===== config.mk =====
export PLATFORM = asap7
export DESIGN_NAME = bus_arb4
export DESIGN_NICKNAME = d
export VERILOG_FILES = /design/src/rtl/bus_arb4.sv
export SDC_FILE = /design/constraint.sdc
export NUM_CORES = 1
export LEC_CHECK = 0
export ABC_AREA = 1
export BUFFER_PORTS_ARGS = -buffer_cell BUFx2_ASAP7_75t_R
export CAP_MARGIN = 0
export CORE_ASPECT_RATIO = 1.2
export CORE_MARGIN = 1.2
export CORE_UTILIZATION = 40
export CORNER = TC
export CTS_CLUSTER_DIAMETER = 5
export DETAILED_ROUTE_END_ITERATION = 6
export GPL_TIMING_DRIVEN = 0
export HOLD_SLACK_MARGIN = 15.0
export PLACE_DENSITY = 0.59
export SYNTH_ARGS = -nofsm -noshare
export SYNTH_HDL_FRONTEND = slang
export SYNTH_SLANG_ARGS = --single-unit

===== constraint.sdc =====
# times in ps, capacitances in fF
create_clock -name clk -period 360 [get_ports clk]
set_input_delay 72 -clock clk [delete_from_list [all_inputs] [get_ports clk]]
set_output_delay 72 -clock clk [all_outputs]
set_load 2 [all_outputs]

===== src/rtl/bus_arb4.sv =====
// bus_arb4: four-requester round-robin arbiter for a shared resource.
//
// Handshake: a requester raises req[i] and keeps it high until it sees its
// bit in gnt. While a grant is active (busy=1), gnt/sel are frozen. The
// resource pulses ack for one cycle to end the grant. If no ack arrives
// within TIMEOUT grant cycles, the grant is withdrawn and err pulses for one
// cycle. Every release is followed by at least one idle cycle with gnt=0.
module bus_arb4 #(
   parameter int unsigned TIMEOUT = 16
) (
   input  logic       clk,
   input  logic       rst,
   input  logic [3:0] req,
   input  logic       ack,
   output logic [3:0] gnt,
   output logic [1:0] sel,
   output logic       busy,
   output logic       err
);

   localparam int unsigned CW = $clog2(TIMEOUT + 1);
   localparam logic [CW-1:0] CNT_LAST = CW'(TIMEOUT - 1);

   typedef enum logic {
      IDLE  = 1'b0,
      GRANT = 1'b1
   } state_t;

   state_t        state;
   logic [1:0]    last;
   logic [CW-1:0] cnt;

   logic [1:0]    pick_idx;
   logic          pick_vld;
   logic [1:0]    cand;

   // Round-robin search: first set req bit starting just after the last owner.
   always_comb begin
      pick_idx = last;
      pick_vld = 1'b0;
      cand     = last;
      for (int i = 1; i <= 4; i++) begin
         cand = last + 2'(i);
         if (!pick_vld && req[cand]) begin
            pick_idx = cand;
            pick_vld = 1'b1;
         end
      end
   end

   // Arbiter FSM with registered grant, select, busy and timeout error.
   always_ff @(posedge clk) begin
      if (rst) begin
         state <= IDLE;
         gnt   <= 4'b0000;
         sel   <= 2'd0;
         busy  <= 1'b0;
         err   <= 1'b0;
         cnt   <= '0;
         last  <= 2'd3;
      end else begin
         err <= 1'b0;
         case (state)
            IDLE: begin
               if (pick_vld) begin
                  state <= GRANT;
                  gnt   <= 4'b0001 << pick_idx;
                  sel   <= pick_idx;
                  busy  <= 1'b1;
                  cnt   <= '0;
               end
            end
            GRANT: begin
               if (ack) begin
                  // ack wins even when it lands on the timeout cycle
                  state <= IDLE;
                  gnt   <= 4'b0000;
                  busy  <= 1'b0;
                  last  <= sel;
               end else if (cnt == CNT_LAST) begin
                  state <= IDLE;
                  gnt   <= 4'b0000;
                  busy  <= 1'b0;
                  last  <= sel;
                  err   <= 1'b1;
               end else begin
                  cnt <= cnt + CW'(1);
               end
            end
            default: begin
               state <= IDLE;
               gnt   <= 4'b0000;
               busy  <= 1'b0;
            end
         endcase
      end
   end

endmodule


==> impl_metrics.ini <==
[die]
fp.coreArea_um2 = 39.4
die_h_um = 9.45
initial_core_util = 0.421
rows = 25
die_area_um2 = 78.2
pin_count = 15
fp.dieW_um = 8.27

[synth]
ys_dominant_reg_cell = DFFHQNx1
seq_area_frac_synth = 0.282
ys_ff_latch = 16
ys_warn_count = 1
synthCells = 144
synth_top_area_cell = DFFHQNx1
synth_most_common_cell = NAND2x1
synthTopCellsByArea = DFFHQNx1, NAND2x1, NOR2x1
synth.top_cell.area_share = 0.282
avgSynthCellArea_um2 = 0.115
syn_area_um2 = 16.6
synthesis.nets = 151
async_flop_share = 0
synthDistinctLibCells = 21
ys_top_cells_by_count = NAND2x1, INVx1, NOR2x1, DFFHQNx1, AOI21x1

[critical_path]
end_kind = register
cp_num_buf_inv = 1
r2r-end = gnt[0]
r2r_slack_ps = 66
cp_max_fo = 6
arrival_ps = 324
worst_path_max_delay_cell = DFFHQNx1
crit_family = simple AND/OR/NAND/NOR gates
critPathKind = register to register
worstRegToRegCells = 9
max_stage_delay_ps = 73
path_cells = INVx2, NAND2x1, AOI21x1, NOR2x2, NAND3x1, OAI21x1, NOR2x1, NAND2x1, AOI21x1
r2r_start = last[0]
startpoint_type = register
cp_data_required_time_ps = 390

[route]
wl_um = 255
vias_per_cell = 5.05
dr_total_vias = 1060
routedWlPerCell_um = 1.21
ant_nets = 0
dr.pass1.iters = 2
drc_errors = 0
drt_iter0_drc = 11

[job]
max_cap_viol_count = 0

[finish]
design_area_um2 = 19.2
fillers = 254
nets = 169
area_growth_syn_to_layout_pct = 15.8
antennaDiodeCount = 0
drive_gt1_frac = 0.244
postLayoutCoreUtil = 0.487
fin_cells = 210

[place]
gp_congestion = 0.455
hpwl_um = 227
io_buffers = 13
place_area_um2 = 19.0
dpl.cell_count = 207
pre_cts_slack_ps = 65.1

[clocking]
insertion_delay_ps = 42
clk_pin_slew_worst_paths_ps = 27
clock_sinks = 16
htreeDepth = 1
cts_tree = built
max-clock-path-buffers = 2
cts_resized = 0
cts_buffers = 3
cts_setup_buffers = 0
clock-root-buffer = BUFx2
hold_buffers = 0

[sta]
setup_viol = 0
worst_slew_pin_slew_ps = 73.6
slew_viol_final = 0
hold_viol_final = 0
max-slew-margin-rel = 0.770
finClkSkew_ps = 2.93
rsz0062_at_grt = no
tns_ps = 0
min_period_ps = 294
fmax_ghz = 3.40
post-route-period-util = 0.818
layout_setup_ws_ps = 65.6

[global_routing]
grt-ovfl-total = 0
grt_pass1_vias = 1131
grt_first_pass_wirelength_um = 453
gr-usage-all-layers = 0.0444
grt_max_degree = 11

[min_path]
holdPathStages = 2
hold_class = primary input to register
min-delay-start = rst
hold_end = gnt[3]

[outcome]
outcome = completed

[power]
p_leak_nw = 14.3
peakVddDrop_mv = 2.57
powerDensity_nw_per_um2 = 7760
## worst max path at each step
stage                       start  endpoint  slack, ps  cells past startpoint
after global routing      last[0]    gnt[0]         48                      9
after global placement    last[0]    gnt[1]         66                      9
after floorplan           last[0]    gnt[0]         85                      9
after detailed placement  last[0]    gnt[1]         65                      9
after CTS                 last[0]    gnt[1]         64                      9
final                     last[0]    gnt[0]         66                      9
## cells in the final DEF (no fill, tap or decap), drive strengths merged
master,instances
NAND2,32
XOR2,1
AOI211,3
OAI21,5
AND2,5
NOR3,1
INV,27
NOR2,20
AO21,8
OA21,4
DFFHQN,16
AND3,2
AND5,1
NAND3,3
OA211,1
AOI21,13
BUF,18
## worst register-to-register path: stages, from the launching register on
cell      delay (ps)
DFFHQNx1          73
INVx2             32
NAND2x1           21
AOI21x1           28
NOR2x2            31
NAND3x1           29
OAI21x1           23
NOR2x1            20
NAND2x1           13
AOI21x1           13
## through the flow
stage	hold slack, ps	power [mW]
final	53.9	0.149
after global routing	53.7	0.156
after CTS	54.3	0.151
after detailed placement	58.6	0.128
after global placement	59.2	0.128
after floorplan	57.1	0.118
## metal layers
layer,up-vias,GRT usage,part of all wire,wire length (um)
M7,-,0,0,0
M6,0,0,0,0
M5,0,0.0176,0.035,9
M4,13,0.00955,0.035,9
M3,27,0.104,0.58,147
M2,538,0.0808,0.35,88
M1,482,-,-,-
## cell families after synthesis
kind of cell    Yosys count  synth area share
compound gates           34             0.232
xor+xnor                  1           0.00968
buf+inv                  29            0.0942
flops                    16             0.282
simple gates             64             0.382
## where the power goes
part           internal, mW  switching, mW  total (mW)  leakage [nW]
sequential           0.0589        0.00315      0.0621          3.56
combinational        0.0232         0.0398      0.0630          10.5
clock               0.00868         0.0153      0.0240         0.205
total                0.0908         0.0582       0.149          14.3
## layout make-up
class | count | area [um2] | area share
Sequential cell | 16 | 4.67 | 0.243
Tap cell | 50 | 1.46 | 0.0760
Multi-Input combinational cell | 99 | 10.3 | 0.539
Timing Repair Buffer | 13 | 0.948 | 0.0494
Buffer | 2 | 0.335 | 0.0175
Inverter | 27 | 1.22 | 0.0638
Clock buffer | 3 | 0.219 | 0.0114
## sequential cells by signal, summed over array words and instances (netlist names)
name / cells
cnt: 5
last: 2
busy: 1
sel: 2
state: 1
gnt: 4
err: 1
Note: power is estimated with default switching activity, not from simulation.
